<file path="src/rtl/coffee_order_ctrl_if.sv">
`default_nettype none
// ============================================================================
// Module   : coffee_order_ctrl_if
// Purpose  : Order handshake and brewer control bundle for coffee_order_ctrl.
//            The slave side is the controller; the master side is the order
//            source plus the brewer.
// Revision : 1.0  initial release
// ============================================================================
interface coffee_order_ctrl_if;
    logic       order_valid;
    logic [1:0] order_sel;
    logic       order_ready;
    logic [2:0] fsm_state;
    logic       fsm_done;
    logic       start;
    logic [1:0] coffee_sel;

    modport master (
        output order_valid,
        output order_sel,
        output fsm_state,
        output fsm_done,
        input  order_ready,
        input  start,
        input  coffee_sel
    );

    modport slave (
        input  order_valid,
        input  order_sel,
        input  fsm_state,
        input  fsm_done,
        output order_ready,
        output start,
        output coffee_sel
    );
endinterface
`default_nettype wire

</file>
<file path="src/rtl/coffee_order_ctrl.sv">
`default_nettype none
// ============================================================================
// Module   : coffee_order_ctrl
// Purpose  : Buffers up to four drink orders and feeds them one at a time to
//            the brewer, with acknowledge timeout, served counter and error
//            flags.
// Revision : 1.0  initial release
// ============================================================================
module coffee_order_ctrl (
    input  logic               clk,
    input  logic               reset,
    coffee_order_ctrl_if.slave bus,
    output logic               busy,
    output logic [2:0]         queue_count,
    output logic [7:0]         served_count,
    output logic               err_sel,
    output logic               timeout_err
);

    localparam logic [2:0] C_FIFO_DEPTH   = 3'd4;
    localparam logic [1:0] C_SEL_INVALID  = 2'b11;
    // Last ack-counter value before it reaches 7 and the wait is abandoned.
    localparam logic [2:0] C_ACK_LAST     = 3'd6;
    localparam logic [7:0] C_SERVED_MAX   = 8'hFF;

    typedef enum logic [2:0] {
        S_IDLE      = 3'd0,
        S_ISSUE     = 3'd1,
        S_WAIT_ACK  = 3'd2,
        S_WAIT_DONE = 3'd3,
        S_GAP       = 3'd4
    } state_t;

    state_t     r_state;
    logic [1:0] r_fifo [0:3];
    logic [1:0] r_wr_ptr;
    logic [1:0] r_rd_ptr;
    logic [2:0] r_count;
    logic [2:0] r_ack_cnt;
    logic       r_start;
    logic [1:0] r_coffee_sel;
    logic       r_busy;
    logic [7:0] r_served;
    logic       r_err_sel;
    logic       r_timeout_err;

    logic       w_ready;
    logic       w_xfer;
    logic       w_push;
    logic       w_pop;

    // Handshake decode: an invalid code still completes the transfer but is
    // never stored.  The entry issued to the brewer leaves the FIFO on the
    // edge that ends the ISSUE cycle.
    assign w_ready = (r_count < C_FIFO_DEPTH);
    assign w_xfer  = bus.order_valid & w_ready;
    assign w_push  = w_xfer & (bus.order_sel != C_SEL_INVALID);
    assign w_pop   = (r_state == S_ISSUE);

    assign bus.order_ready = w_ready;
    assign bus.start       = r_start;
    assign bus.coffee_sel  = r_coffee_sel;
    assign busy            = r_busy;
    assign queue_count     = r_count;
    assign served_count    = r_served;
    assign err_sel         = r_err_sel;
    assign timeout_err     = r_timeout_err;

    // FIFO storage; contents are don't-care while the pointers say empty.
    always_ff @(posedge clk) begin
        if (w_push) begin
            r_fifo[r_wr_ptr] <= bus.order_sel;
        end
    end

    // FIFO pointers, occupancy and the invalid-order pulse.
    always_ff @(posedge clk or negedge reset) begin
        if (!reset) begin
            r_wr_ptr  <= 2'd0;
            r_rd_ptr  <= 2'd0;
            r_count   <= 3'd0;
            r_err_sel <= 1'b0;
        end else begin
            r_err_sel <= w_xfer & (bus.order_sel == C_SEL_INVALID);
            if (w_push) begin
                r_wr_ptr <= r_wr_ptr + 2'd1;
            end
            if (w_pop) begin
                r_rd_ptr <= r_rd_ptr + 2'd1;
            end
            case ({w_push, w_pop})
                2'b10:   r_count <= r_count + 3'd1;
                2'b01:   r_count <= r_count - 3'd1;
                default: r_count <= r_count;
            endcase
        end
    end

    // Controller FSM with registered start/busy/coffee_sel and status flags.
    always_ff @(posedge clk or negedge reset) begin
        if (!reset) begin
            r_state       <= S_IDLE;
            r_ack_cnt     <= 3'd0;
            r_start       <= 1'b0;
            r_coffee_sel  <= 2'b00;
            r_busy        <= 1'b0;
            r_served      <= 8'd0;
            r_timeout_err <= 1'b0;
        end else begin
            r_start <= 1'b0;
            case (r_state)
                S_IDLE: begin
                    if (r_count != 3'd0) begin
                        r_state      <= S_ISSUE;
                        r_start      <= 1'b1;
                        r_coffee_sel <= r_fifo[r_rd_ptr];
                        r_busy       <= 1'b1;
                    end
                end
                S_ISSUE: begin
                    r_state   <= S_WAIT_ACK;
                    r_ack_cnt <= 3'd0;
                end
                S_WAIT_ACK: begin
                    if (bus.fsm_state != 3'd0) begin
                        r_state <= S_WAIT_DONE;
                    end else begin
                        r_ack_cnt <= r_ack_cnt + 3'd1;
                        // Brewer never left IDLE: drop the order for good.
                        if (r_ack_cnt == C_ACK_LAST) begin
                            r_state       <= S_IDLE;
                            r_busy        <= 1'b0;
                            r_timeout_err <= 1'b1;
                        end
                    end
                end
                S_WAIT_DONE: begin
                    if (bus.fsm_done) begin
                        r_state <= S_GAP;
                        if (r_served != C_SERVED_MAX) begin
                            r_served <= r_served + 8'd1;
                        end
                    end
                end
                S_GAP: begin
                    r_state <= S_IDLE;
                    r_busy  <= 1'b0;
                end
                default: begin
                    r_state <= S_IDLE;
                    r_busy  <= 1'b0;
                end
            endcase
        end
    end

endmodule
`default_nettype wire

</file>
<file path="src/flat_wrapper.sv">
// flat-port wrapper written by rule: the top's interface ports become plain ports
module coffee_order_ctrl_flat 
  (clk, reset, busy, queue_count, served_count, err_sel, timeout_err, bus_order_valid, bus_order_sel, bus_fsm_state, bus_fsm_done, bus_order_ready, bus_start, bus_coffee_sel);
  coffee_order_ctrl_if bus_i ();
  input  logic clk;
  input  logic reset;
  output logic busy;
  output logic [2:0] queue_count;
  output logic [7:0] served_count;
  output logic err_sel;
  output logic timeout_err;
  input wire logic [$bits(bus_i.order_valid)-1:0] bus_order_valid;
  input wire logic [$bits(bus_i.order_sel)-1:0] bus_order_sel;
  input wire logic [$bits(bus_i.fsm_state)-1:0] bus_fsm_state;
  input wire logic [$bits(bus_i.fsm_done)-1:0] bus_fsm_done;
  output wire logic [$bits(bus_i.order_ready)-1:0] bus_order_ready;
  output wire logic [$bits(bus_i.start)-1:0] bus_start;
  output wire logic [$bits(bus_i.coffee_sel)-1:0] bus_coffee_sel;
  assign bus_i.order_valid = bus_order_valid;
  assign bus_i.order_sel = bus_order_sel;
  assign bus_i.fsm_state = bus_fsm_state;
  assign bus_i.fsm_done = bus_fsm_done;
  assign bus_order_ready = bus_i.order_ready;
  assign bus_start = bus_i.start;
  assign bus_coffee_sel = bus_i.coffee_sel;
  coffee_order_ctrl u_core (.clk(clk), .reset(reset), .bus(bus_i), .busy(busy), .queue_count(queue_count), .served_count(served_count), .err_sel(err_sel), .timeout_err(timeout_err));
endmodule
</file>
<file path="config.mk">
export PLATFORM = ihp-sg13g2
export DESIGN_NAME = coffee_order_ctrl_flat
export DESIGN_NICKNAME = d
export VERILOG_FILES = /design/src/rtl/coffee_order_ctrl_if.sv /design/src/rtl/coffee_order_ctrl.sv /design/src/flat_wrapper.sv
export SDC_FILE = /design/constraint.sdc
export NUM_CORES = 1
export LEC_CHECK = 0
export BUFFER_PORTS_ARGS = -buffer_cell sg13g2_buf_4
export CAP_MARGIN = 20
export CORE_MARGIN = 30
export CORE_UTILIZATION = 30
export DETAILED_ROUTE_END_ITERATION = 8
export REMOVE_ABC_BUFFERS = 1
export SYNTH_ARGS = -nofsm -noshare
export SYNTH_HDL_FRONTEND = slang
export SYNTH_SLANG_ARGS = --single-unit
export TNS_END_PERCENT = 50
</file>
<file path="constraint.sdc">
create_clock -name clk -period 1.46 [get_ports clk]
set_clock_uncertainty 0.15 [all_clocks]
set_input_delay 0.292 -clock clk [delete_from_list [all_inputs] [get_ports clk]]
set_output_delay 0.292 -clock clk [all_outputs]
set_load 0.05 [all_outputs]
</file>
==> impl_metrics.xml, run 1 <==
<?xml version="1.0" encoding="UTF-8"?>
<metrics>
  <group name="power_and_ir_drop">
    <metric name="static-leakage-power" unit="nW">402</metric>
    <metric name="powerDensity" unit="nW/um^2">1010</metric>
    <metric name="worst_ir_drop_vdd" unit="V">0.0106</metric>
  </group>
  <group name="clock_network">
    <metric name="tritoncts_clock_tree" unit="">built</metric>
    <metric name="cts_buf_count" unit="">9</metric>
    <metric name="cts_setup_buffers" unit="">0</metric>
    <metric name="cts_sinks" unit="">35</metric>
    <metric name="post_cts_resize_count" unit="">0</metric>
    <metric name="cts_max_level" unit="">3</metric>
    <metric name="clock_tree.root_cell" unit="">buf_4</metric>
    <metric name="skew_pair_late_insertion_delay" unit="ps">220</metric>
    <metric name="cts-hold-fix-buffers" unit="">0</metric>
    <metric name="path_clk_slew" unit="ps">40</metric>
    <metric name="number_of_buffers_on_the_longest_clock_path" unit="">2</metric>
  </group>
  <group name="sta">
    <metric name="final_period_minus_worst_setup_slack" unit="ps">1280</metric>
    <metric name="setup-violations-final" unit="">0</metric>
    <metric name="worst-slew-pin-transition" unit="ps">209</metric>
    <metric name="hold_ws" unit="ps">121</metric>
    <metric name="setup_tns" unit="ps">0</metric>
    <metric name="setup_repair_after_global_routing_missed_its_margin" unit="">false</metric>
    <metric name="final.period_utilization" unit="%">87.9</metric>
    <metric name="slew-limit-headroom" unit="%">91.7</metric>
    <metric name="maxClockFrequency" unit="GHz">0.779</metric>
    <metric name="drv_fanout" unit="">0</metric>
    <metric name="slew_viol_final" unit="">0</metric>
    <metric name="timing.final.hold_violations" unit="">0</metric>
  </group>
  <group name="worst_setup_path">
    <metric name="critical-path-top-delay-family" unit="">simple AND/OR/NAND/NOR gates</metric>
    <metric name="crit_start" unit="">u_core.r_state[1]</metric>
    <metric name="timing.critical_path.fanout_max" unit="">5</metric>
    <metric name="cp.required" unit="ps">1420</metric>
    <metric name="end_kind" unit="">register</metric>
    <metric name="timing.critical_path.buf_inv" unit="">0</metric>
    <metric name="timing_worst_setup_path_type" unit="">reg -&gt; reg</metric>
    <metric name="crit_path_start_kind" unit="">register</metric>
    <metric name="crit_chain" unit="">nor2b_2 &gt; nand3_1 &gt; nor2b_2 &gt; nor2b_2 &gt; mux2_1</metric>
    <metric name="r2r_start" unit="">u_core.r_state[1]</metric>
    <metric name="max_stage_delay" unit="ps">220</metric>
    <metric name="worstPathArrival" unit="ps">1240</metric>
    <metric name="slowest_stage" unit="">nand3_1</metric>
    <metric name="crit_path_frequent_cell" unit="">nor2b_2</metric>
  </group>
  <group name="floorplan">
    <metric name="initial_utilization" unit="%">30.4</metric>
    <metric name="dieArea" unit="um^2">25300</metric>
    <metric name="nWellTaps" unit="">0</metric>
    <metric name="chipHeight" unit="um">159</metric>
    <metric name="ios" unit="">27</metric>
    <metric name="die_w" unit="um">159</metric>
    <metric name="core-area" unit="um^2">9670</metric>
    <metric name="number_of_standard_cell_rows_in_the_floorplan" unit="">26</metric>
  </group>
  <group name="synthesis">
    <metric name="synth_ff_type" unit="">dfrbpq_1</metric>
    <metric name="synth_comb_area_leader" unit="">simple AND/OR/NAND/NOR gates</metric>
    <metric name="postSynthCellCount" unit="">142</metric>
    <metric name="post_synth_mux_area_share" unit="%">10.7</metric>
    <metric name="yosysSeqAreaShare" unit="%">58.3</metric>
    <metric name="synth.ff_latch_count" unit="">35</metric>
    <metric name="post_synth_instance_area" unit="um^2">2940</metric>
    <metric name="synth_simple_gate_area_share" unit="%">18.2</metric>
    <metric name="syn_avg_cell_area" unit="um^2">20.7</metric>
    <metric name="synth_xor_area_share" unit="%">4.93</metric>
    <metric name="ys_types" unit="">29</metric>
    <metric name="share_of_the_synthesized_area_in_compound_gates_ao_oa_aoi_oai" unit="%">5.18</metric>
    <metric name="yosysWarningCount" unit="">1</metric>
  </group>
  <group name="finish">
    <metric name="filler_cell_count" unit="">618</metric>
    <metric name="layout.cells.most_common_list" unit="">buf_4, dfrbpq_1, nand2_1, mux2_1, nor2_1</metric>
    <metric name="layout-area-overhead-vs-synth" unit="%">20.3</metric>
    <metric name="n_antenna_cell" unit="">0</metric>
    <metric name="post_route_cells_drive_above_1_share" unit="%">21.1</metric>
    <metric name="final_net_count" unit="">200</metric>
  </group>
  <group name="drt">
    <metric name="route.detailed.wl_per_inst" unit="um">25.5</metric>
    <metric name="route.metal4.wl" unit="um">7</metric>
    <metric name="drt_drc_violations_left" unit="">0</metric>
    <metric name="vias_per_cell" unit="">5.71</metric>
    <metric name="route.layer.metal2.wl" unit="um">2940</metric>
    <metric name="initialDrtViolationCount" unit="">35</metric>
    <metric name="route.vias.total" unit="">1108</metric>
    <metric name="detail_route.first_pass.iterations" unit="">4</metric>
    <metric name="detail_route.wirelength" unit="um">4950</metric>
    <metric name="routed-wl-metal3" unit="um">2000</metric>
    <metric name="remaining_number_of_nets_flagged_by_the_antenna_check_after_routing" unit="">0</metric>
  </group>
  <group name="run_status">
    <metric name="outcome" unit="">finished clean</metric>
  </group>
  <group name="placed_design">
    <metric name="place.port_buffers" unit="">26</metric>
    <metric name="post-dp-hpwl" unit="um">3840</metric>
    <metric name="finalWeightedCongestion" unit="">0.482</metric>
  </group>
  <group name="grt">
    <metric name="global_route.usage.total" unit="%">2.80</metric>
    <metric name="grt_antenna_before_repair" unit="">0</metric>
    <metric name="first_pass_grt_wire_length" unit="um">7910</metric>
    <metric name="gr_busiest_metal" unit="">Metal2</metric>
    <metric name="groute.layer.metal2.usage" unit="%">7.64</metric>
    <metric name="grt_pass1_vias" unit="">1157</metric>
    <metric name="grt_start_max_net_pins" unit="">9</metric>
    <metric name="grt.metal3_usage" unit="%">4.00</metric>
    <metric name="grt_use_metal4" unit="%">0</metric>
    <metric name="grt.overflow.total" unit="">0</metric>
  </group>
  <group name="hold_path">
    <metric name="timing.hold.worst.start" unit="">bus_order_sel[0]</metric>
    <metric name="min_path_type" unit="">in -&gt; reg</metric>
  </group>
  <group name="run">
    <metric name="cap_violations" unit="">0</metric>
  </group>
</metrics>
metal layers:
metal	up-vias	part of all wire [%]
Metal3	4	40
Metal1	621	-
Metal2	483	59
Metal5	-	0
Metal4	0	0.14
kinds of logic after synthesis:
| kind of cell | Yosys count |
|---|---|
| simple gates | 57 |
| flops | 35 |
| compound gates | 16 |
| mux | 15 |
| xor+xnor | 10 |
| buf+inv | 8 |
| other cells | 1 |
cell usage after synthesis, drive strengths merged (3+ instances only):
cell type | instances | share of area [%]
nand2b | 5 | 1.5
nand4 | 4 | 1.5
a21oi | 5 | 1.5
xor2 | 3 | 1.5
o21ai | 8 | 2.5
buf | 3 | 1.5
dfrbpq | 35 | 58
inv | 5 | 0.92
nand2 | 12 | 3.0
mux2 | 13 | 8.1
xnor2 | 7 | 3.5
nand3b | 3 | 1.3
nor2 | 11 | 2.7
nor2b | 6 | 2.3
nand3 | 7 | 2.2
power by group:
part	switching [mW]	internal, mW
Sequential	0.205	1.82
Combinational	0.582	0.525
Clock	0.228	0.236
Total	1.02	2.58
worst paths after layout:
check,end,slack [ps],cells after the start
max in group asynchronous,u_core.served_count[4],790,2
hold reg to reg,u_core.timeout_err,140,1
setup reg to reg,u_core.served_count[6],180,5
setup / recovery,u_core.served_count[6],180,5
min in group asynchronous,u_core.r_state[1],130,1
hold / removal,u_core.err_sel,120,3
worst register-to-register path, stage delays in order, from the launching register on:
cell and delay [ps]:
dfrbpq_1 180, nor2b_2 160, nand3_1 220, nor2b_2 130, nor2b_2 150, mux2_1 170
stage by stage:
| step | setup WS [ps] | util [%] | cell area (um^2) | power, mW | instances |
|---|---|---|---|---|---|
| after floorplan | 214 | - | 2950 | 2.77 | 146 |
| after global placement | 180 | 35.0 | 3380 | 3.16 | 180 |
| after detailed placement | 178 | 35.0 | 3380 | 3.17 | 180 |
| after CTS | 166 | 36.6 | 3540 | 3.64 | 194 |
| after global routing | 87.4 | 36.6 | 3540 | 3.79 | 194 |
| final | 177 | 36.6 | 3540 | 3.59 | 194 |
final cells by class:
cell class	count	area [um^2]	share of cell area [%]
Clock inverter	5	27.2	0.768
Inverter	5	27.2	0.768
Clock buffer	9	131	3.69
Sequential cell	35	1710	48.4
Multi-Input combinational cell	98	1150	32.4
Tie cell	8	58.1	1.64
Timing Repair Buffer	34	435	12.3
state kept, by name (all words and copies together) (netlist names):
register / flops
u_core.r_fifo: 8
u_core.served_count: 8
u_core.queue_count: 3
u_core.r_ack_cnt: 3
u_core.r_state: 3
u_core.bus.coffee_sel: 2
u_core.r_rd_ptr: 2
u_core.r_wr_ptr: 2
u_core.bus.start: 1
u_core.busy: 1
u_core.err_sel: 1
u_core.timeout_err: 1
No activity file was read; power rests on OpenSTA's default activity.
==> run 2: changes to the inputs <==
- MAX_ROUTING_LAYER: default -> Metal4
- PLACE_DENSITY: default -> 0.58
==> run 2 against run 1 <==
Via count decreased by 1.4%. Hold slack got worse by 6.7 ps. Wire length decreased by 0.97%. Sequential power about the same. Design area unchanged. Fmax increased by 2.6%. Register-to-register slack improved by 30 ps. Critical endpoint unchanged.
==> impl_metrics.xml, run 2 (same netlist as run 1, synthesis figures left out) <==
<?xml version="1.0" encoding="UTF-8"?>
<metrics>
  <group name="sta">
    <metric name="maxClockFrequency" unit="GHz">0.800</metric>
    <metric name="drv_fanout" unit="">0</metric>
    <metric name="setup_slack" unit="ps">210</metric>
    <metric name="setup-violations-final" unit="">0</metric>
    <metric name="slew-limit-headroom" unit="%">91.0</metric>
    <metric name="setup_tns" unit="ps">0</metric>
    <metric name="hold_ws" unit="ps">114</metric>
    <metric name="slew_viol_final" unit="">0</metric>
    <metric name="worst-slew-pin-transition" unit="ps">227</metric>
    <metric name="timing.final.hold_violations" unit="">0</metric>
    <metric name="final_period_minus_worst_setup_slack" unit="ps">1250</metric>
    <metric name="final.period_utilization" unit="%">85.6</metric>
    <metric name="setup_repair_after_global_routing_missed_its_margin" unit="">false</metric>
  </group>
  <group name="finish">
    <metric name="filler_cell_count" unit="">623</metric>
    <metric name="multiInputGateArea" unit="um^2">1150</metric>
    <metric name="n_antenna_cell" unit="">0</metric>
    <metric name="final_net_count" unit="">200</metric>
    <metric name="layout.cells.most_common_list" unit="">buf_4, dfrbpq_1, nand2_1, mux2_1, nor2_1</metric>
    <metric name="layout-area-overhead-vs-synth" unit="%">20.3</metric>
    <metric name="seq_area" unit="um^2">1710</metric>
    <metric name="postLayoutCellArea" unit="um^2">3540</metric>
    <metric name="postLayoutCoreUtil" unit="%">36.6</metric>
    <metric name="post_route_cells_drive_above_1_share" unit="%">21.1</metric>
  </group>
  <group name="power_and_ir_drop">
    <metric name="worst_ir_drop_vdd" unit="V">0.00437</metric>
    <metric name="powerDensity" unit="nW/um^2">1010</metric>
    <metric name="static-leakage-power" unit="nW">400</metric>
  </group>
  <group name="clock_network">
    <metric name="cts_setup_buffers" unit="">0</metric>
    <metric name="cts-hold-fix-buffers" unit="">0</metric>
    <metric name="number_of_buffers_on_the_longest_clock_path" unit="">2</metric>
    <metric name="cts_sinks" unit="">35</metric>
    <metric name="cts_buf_count" unit="">9</metric>
    <metric name="tritoncts_clock_tree" unit="">built</metric>
    <metric name="cts_max_level" unit="">3</metric>
    <metric name="skew_pair_late_insertion_delay" unit="ps">220</metric>
    <metric name="post_cts_resize_count" unit="">0</metric>
    <metric name="clock_tree.root_cell" unit="">buf_4</metric>
    <metric name="path_clk_slew" unit="ps">40</metric>
  </group>
  <group name="worst_setup_path">
    <metric name="critical-path-top-delay-family" unit="">simple AND/OR/NAND/NOR gates</metric>
    <metric name="crit_chain" unit="">nor2b_2 &gt; nand3_1 &gt; nor2b_2 &gt; nor2b_2 &gt; mux2_1</metric>
    <metric name="slowest_stage" unit="">nand3_1</metric>
    <metric name="timing.critical_path.buf_inv" unit="">0</metric>
    <metric name="timing_worst_setup_path_type" unit="">reg -&gt; reg</metric>
    <metric name="crit_path_frequent_cell" unit="">nor2b_2</metric>
    <metric name="cp.required" unit="ps">1420</metric>
    <metric name="worstPathArrival" unit="ps">1210</metric>
    <metric name="end_kind" unit="">register</metric>
    <metric name="crit_path_start_kind" unit="">register</metric>
    <metric name="timing.critical_path.fanout_max" unit="">5</metric>
    <metric name="max_stage_delay" unit="ps">210</metric>
  </group>
  <group name="drt">
    <metric name="detail_route.first_pass.iterations" unit="">4</metric>
    <metric name="route.metal4.wl" unit="um">64</metric>
    <metric name="route.layer.metal2.wl" unit="um">2710</metric>
    <metric name="drt_drc_violations_left" unit="">0</metric>
    <metric name="remaining_number_of_nets_flagged_by_the_antenna_check_after_routing" unit="">0</metric>
    <metric name="vias_per_cell" unit="">5.63</metric>
    <metric name="detail_route.wirelength" unit="um">4910</metric>
    <metric name="routed-wl-metal3" unit="um">2130</metric>
    <metric name="route.vias.total" unit="">1092</metric>
    <metric name="initialDrtViolationCount" unit="">27</metric>
    <metric name="route.detailed.wl_per_inst" unit="um">25.3</metric>
  </group>
  <group name="placed_design">
    <metric name="post-dp-hpwl" unit="um">3870</metric>
    <metric name="dp_worst_setup_slack" unit="ps">195</metric>
    <metric name="finalWeightedCongestion" unit="">0.596</metric>
    <metric name="place_area" unit="um^2">3380</metric>
    <metric name="place.port_buffers" unit="">26</metric>
  </group>
  <group name="grt">
    <metric name="grt_pass1_vias" unit="">1194</metric>
    <metric name="grt_antenna_before_repair" unit="">0</metric>
    <metric name="grt.overflow.total" unit="">0</metric>
    <metric name="first_pass_grt_wire_length" unit="um">7750</metric>
    <metric name="grt_start_max_net_pins" unit="">9</metric>
    <metric name="global_route.usage.total" unit="%">3.96</metric>
  </group>
  <group name="run">
    <metric name="cap_violations" unit="">0</metric>
  </group>
  <group name="hold_path">
    <metric name="min_path_type" unit="">in -&gt; reg</metric>
  </group>
  <group name="run_status">
    <metric name="outcome" unit="">finished clean</metric>
  </group>
  <group name="floorplan">
    <metric name="initial_utilization" unit="%">30.4</metric>
    <metric name="dieArea" unit="um^2">25300</metric>
    <metric name="die_w" unit="um">159</metric>
    <metric name="number_of_standard_cell_rows_in_the_floorplan" unit="">26</metric>
    <metric name="ios" unit="">27</metric>
    <metric name="nWellTaps" unit="">0</metric>
    <metric name="core-area" unit="um^2">9670</metric>
    <metric name="chipHeight" unit="um">159</metric>
  </group>
</metrics>
==> run 2: cell counts in the layout (fill, tap and decap cells not counted) <==
Identical to the previous run, type by type.
==> run 2: metrics by stage <==
stage / cells / power, mW
global placement: 180 / 3.16
global route: 194 / 3.79
CTS: 194 / 3.63
floorplan: 146 / 2.77
detailed placement: 180 / 3.17
finish: 194 / 3.58
==> run 2: routing by layer <==
layer / GRT usage, % / share of wire (%) / vias up
Metal1: - / - / 616
Metal4: 0 / 1.3 / 0
Metal2: 7.50 / 55 / 466
Metal5: - / 0 / -
Metal3: 4.29 / 43 / 10
==> run 2: final timing paths <==
check / from / to / slack (ps) / depth (start not counted)
setup reg to reg: u_core.r_state[1] / u_core.served_count[6] / 210 / 5
hold reg to reg: u_core.timeout_err / u_core.timeout_err / 140 / 1
hold / removal: bus_order_sel[0] / u_core.err_sel / 110 / 3
min in group asynchronous: reset / u_core.timeout_err / 120 / 1
max in group asynchronous: reset / u_core.r_rd_ptr[1] / 750 / 2
setup / recovery: u_core.r_state[1] / u_core.served_count[6] / 210 / 5
==> run 2: report_power, final <==
part           internal, mW  total (mW)  switching (mW)
clock network         0.236       0.455           0.219
logic                 0.525        1.11           0.581
registers              1.82        2.02           0.204
total                  2.58        3.58            1.00
==> run 2: layout make-up <==
type / count / share of cell area [%]
clock buffers: 9 / 3.69
flip-flops and latches: 35 / 48.4
clock inverters: 5 / 0.768
inverters: 5 / 0.768
multi-input cells: 98 / 32.4
repair buffers: 34 / 12.3
tie cells: 8 / 1.64
==> run 2: tightest hold or removal path, cell delays in order <==
cell and delay, ps:
buf_4 70, nand2_1 60, nor2_1 40
==> run 3: changes to the inputs <==
- PLACE_DENSITY: 0.58 -> default
==> run 3 against run 2 <==
Worst setup slack worse by 50 ps. Die area stayed put. Combinational power hardly changed. Largest cell class unchanged. Largest power group unchanged.
==> impl_metrics.xml, run 3 (same netlist as run 1, synthesis figures left out) <==
<?xml version="1.0" encoding="UTF-8"?>
<metrics>
  <group name="sta">
    <metric name="setup_repair_after_global_routing_missed_its_margin" unit="">false</metric>
    <metric name="final_period_minus_worst_setup_slack" unit="ps">1300</metric>
    <metric name="setup_tns" unit="ps">0</metric>
    <metric name="setup-violations-final" unit="">0</metric>
    <metric name="final.period_utilization" unit="%">89.0</metric>
    <metric name="maxClockFrequency" unit="GHz">0.769</metric>
    <metric name="slew_viol_final" unit="">0</metric>
    <metric name="worst-slew-pin-transition" unit="ps">215</metric>
    <metric name="hold_ws" unit="ps">117</metric>
    <metric name="drv_fanout" unit="">0</metric>
    <metric name="timing.final.hold_violations" unit="">0</metric>
    <metric name="slew-limit-headroom" unit="%">91.4</metric>
  </group>
  <group name="finish">
    <metric name="multiInputGateArea" unit="um^2">1150</metric>
    <metric name="layout-area-overhead-vs-synth" unit="%">20.3</metric>
    <metric name="filler_cell_count" unit="">618</metric>
    <metric name="final_net_count" unit="">200</metric>
    <metric name="seq_area" unit="um^2">1710</metric>
    <metric name="n_antenna_cell" unit="">0</metric>
    <metric name="post_route_cells_drive_above_1_share" unit="%">21.1</metric>
    <metric name="layout.cells.most_common_list" unit="">buf_4, dfrbpq_1, nand2_1, mux2_1, nor2_1</metric>
  </group>
  <group name="run">
    <metric name="cap_violations" unit="">0</metric>
  </group>
  <group name="clock_network">
    <metric name="cts_setup_buffers" unit="">0</metric>
    <metric name="cts-hold-fix-buffers" unit="">0</metric>
    <metric name="tritoncts_clock_tree" unit="">built</metric>
    <metric name="number_of_buffers_on_the_longest_clock_path" unit="">2</metric>
    <metric name="cts_sinks" unit="">35</metric>
    <metric name="post_cts_resize_count" unit="">0</metric>
    <metric name="cts_buf_count" unit="">9</metric>
    <metric name="skew_pair_late_insertion_delay" unit="ps">220</metric>
    <metric name="clock_tree.root_cell" unit="">buf_4</metric>
    <metric name="path_clk_slew" unit="ps">40</metric>
    <metric name="cts_max_level" unit="">3</metric>
  </group>
  <group name="floorplan">
    <metric name="chipHeight" unit="um">159</metric>
    <metric name="number_of_standard_cell_rows_in_the_floorplan" unit="">26</metric>
    <metric name="nWellTaps" unit="">0</metric>
    <metric name="core-area" unit="um^2">9670</metric>
    <metric name="die_w" unit="um">159</metric>
    <metric name="initial_utilization" unit="%">30.4</metric>
    <metric name="ios" unit="">27</metric>
    <metric name="dieArea" unit="um^2">25300</metric>
  </group>
  <group name="worst_setup_path">
    <metric name="worstPathArrival" unit="ps">1260</metric>
    <metric name="timing.critical_path.buf_inv" unit="">0</metric>
    <metric name="max_stage_delay" unit="ps">230</metric>
    <metric name="critical-path-top-delay-family" unit="">simple AND/OR/NAND/NOR gates</metric>
    <metric name="reg2reg_depth" unit="">5</metric>
    <metric name="timing.critical_path.fanout_max" unit="">5</metric>
    <metric name="worstSetupPathDepth" unit="">5</metric>
    <metric name="timing_worst_setup_path_type" unit="">reg -&gt; reg</metric>
    <metric name="end_kind" unit="">register</metric>
    <metric name="cp.required" unit="ps">1420</metric>
    <metric name="crit_path_frequent_cell" unit="">nor2b_2</metric>
    <metric name="crit_chain" unit="">nor2b_2 &gt; nand3_1 &gt; nor2b_2 &gt; nor2b_2 &gt; mux2_1</metric>
    <metric name="crit_path_start_kind" unit="">register</metric>
    <metric name="slowest_stage" unit="">nand3_1</metric>
  </group>
  <group name="grt">
    <metric name="grt_start_max_net_pins" unit="">9</metric>
    <metric name="global_route.usage.total" unit="%">3.86</metric>
    <metric name="first_pass_grt_wire_length" unit="um">7900</metric>
    <metric name="grt.overflow.total" unit="">0</metric>
    <metric name="grt_antenna_before_repair" unit="">0</metric>
    <metric name="grt_pass1_vias" unit="">1176</metric>
  </group>
  <group name="drt">
    <metric name="route.layer.metal2.wl" unit="um">2950</metric>
    <metric name="highest-signal-layer" unit="">Metal4</metric>
    <metric name="route.vias.total" unit="">1116</metric>
    <metric name="routed-wl-metal3" unit="um">2020</metric>
    <metric name="vias_per_cell" unit="">5.75</metric>
    <metric name="initialDrtViolationCount" unit="">36</metric>
    <metric name="drt_drc_violations_left" unit="">0</metric>
    <metric name="route.metal4.wl" unit="um">5</metric>
    <metric name="detail_route.first_pass.iterations" unit="">4</metric>
    <metric name="detail_route.wirelength" unit="um">4970</metric>
    <metric name="route.detailed.wl_per_inst" unit="um">25.6</metric>
    <metric name="remaining_number_of_nets_flagged_by_the_antenna_check_after_routing" unit="">0</metric>
  </group>
  <group name="placed_design">
    <metric name="post-dp-hpwl" unit="um">3840</metric>
    <metric name="finalWeightedCongestion" unit="">0.592</metric>
    <metric name="place.port_buffers" unit="">26</metric>
  </group>
  <group name="power_and_ir_drop">
    <metric name="worst_ir_drop_vdd" unit="V">0.0106</metric>
    <metric name="powerDensity" unit="nW/um^2">1020</metric>
    <metric name="static-leakage-power" unit="nW">402</metric>
  </group>
  <group name="hold_path">
    <metric name="hold-path-cell-count" unit="">3</metric>
    <metric name="min_path_type" unit="">in -&gt; reg</metric>
  </group>
  <group name="run_status">
    <metric name="outcome" unit="">finished clean</metric>
  </group>
</metrics>
[run 3: cell counts in the layout (fill, tap and decap cells not counted)]
No cell type changed its count.
[run 3: report_power, final]
part	total, mW	internal, mW	switching (mW)
Sequential	2.02	1.82	0.206
Clock	0.465	0.236	0.229
Combinational	1.11	0.525	0.584
Total	3.60	2.58	1.02
[run 3: stage by stage]
step / std cells / setup WS (ps) / total power [mW] / instance area [um^2] / util [%]
after detailed placement: 180 / 178 / 3.17 / 3380 / 35.0
final: 194 / 160 / 3.60 / 3540 / 36.6
after CTS: 194 / 166 / 3.64 / 3540 / 36.6
after floorplan: 146 / 214 / 2.77 / 2950 / -
after global routing: 194 / 86.3 / 3.79 / 3540 / 36.6
after global placement: 180 / 180 / 3.16 / 3380 / 35.0
[run 3: per-layer routing]
metal | global-route usage (%) | vias up
Metal5 | - | -
Metal4 | 0 | 0
Metal3 | 4.13 | 4
Metal2 | 7.38 | 490
Metal1 | - | 622
[run 3: path summary, 6_finish.rpt]
| check | from | end | slack (ps) |
|---|---|---|---|
| hold reg to reg | u_core.timeout_err | u_core.timeout_err | 140 |
| setup / recovery | u_core.r_state[1] | u_core.served_count[6] | 160 |
| setup reg to reg | u_core.r_state[1] | u_core.served_count[6] | 160 |
| min in group asynchronous | reset | u_core.r_state[1] | 130 |
| max in group asynchronous | reset | u_core.served_count[4] | 780 |
| hold / removal | bus_order_sel[0] | u_core.err_sel | 120 |
[run 3: worst reg2reg max path, stage by stage (launching register included)]
cell and delay (ps):
dfrbpq_1 190, nor2b_2 160, nand3_1 230, nor2b_2 140, nor2b_2 150, mux2_1 170
[run 3: final cells by class]
cell class | count | area share [%]
Tie cell | 8 | 1.64
Clock inverter | 5 | 0.768
Multi-Input combinational cell | 98 | 32.4
Sequential cell | 35 | 48.4
Clock buffer | 9 | 3.69
Inverter | 5 | 0.768
Timing Repair Buffer | 34 | 12.3
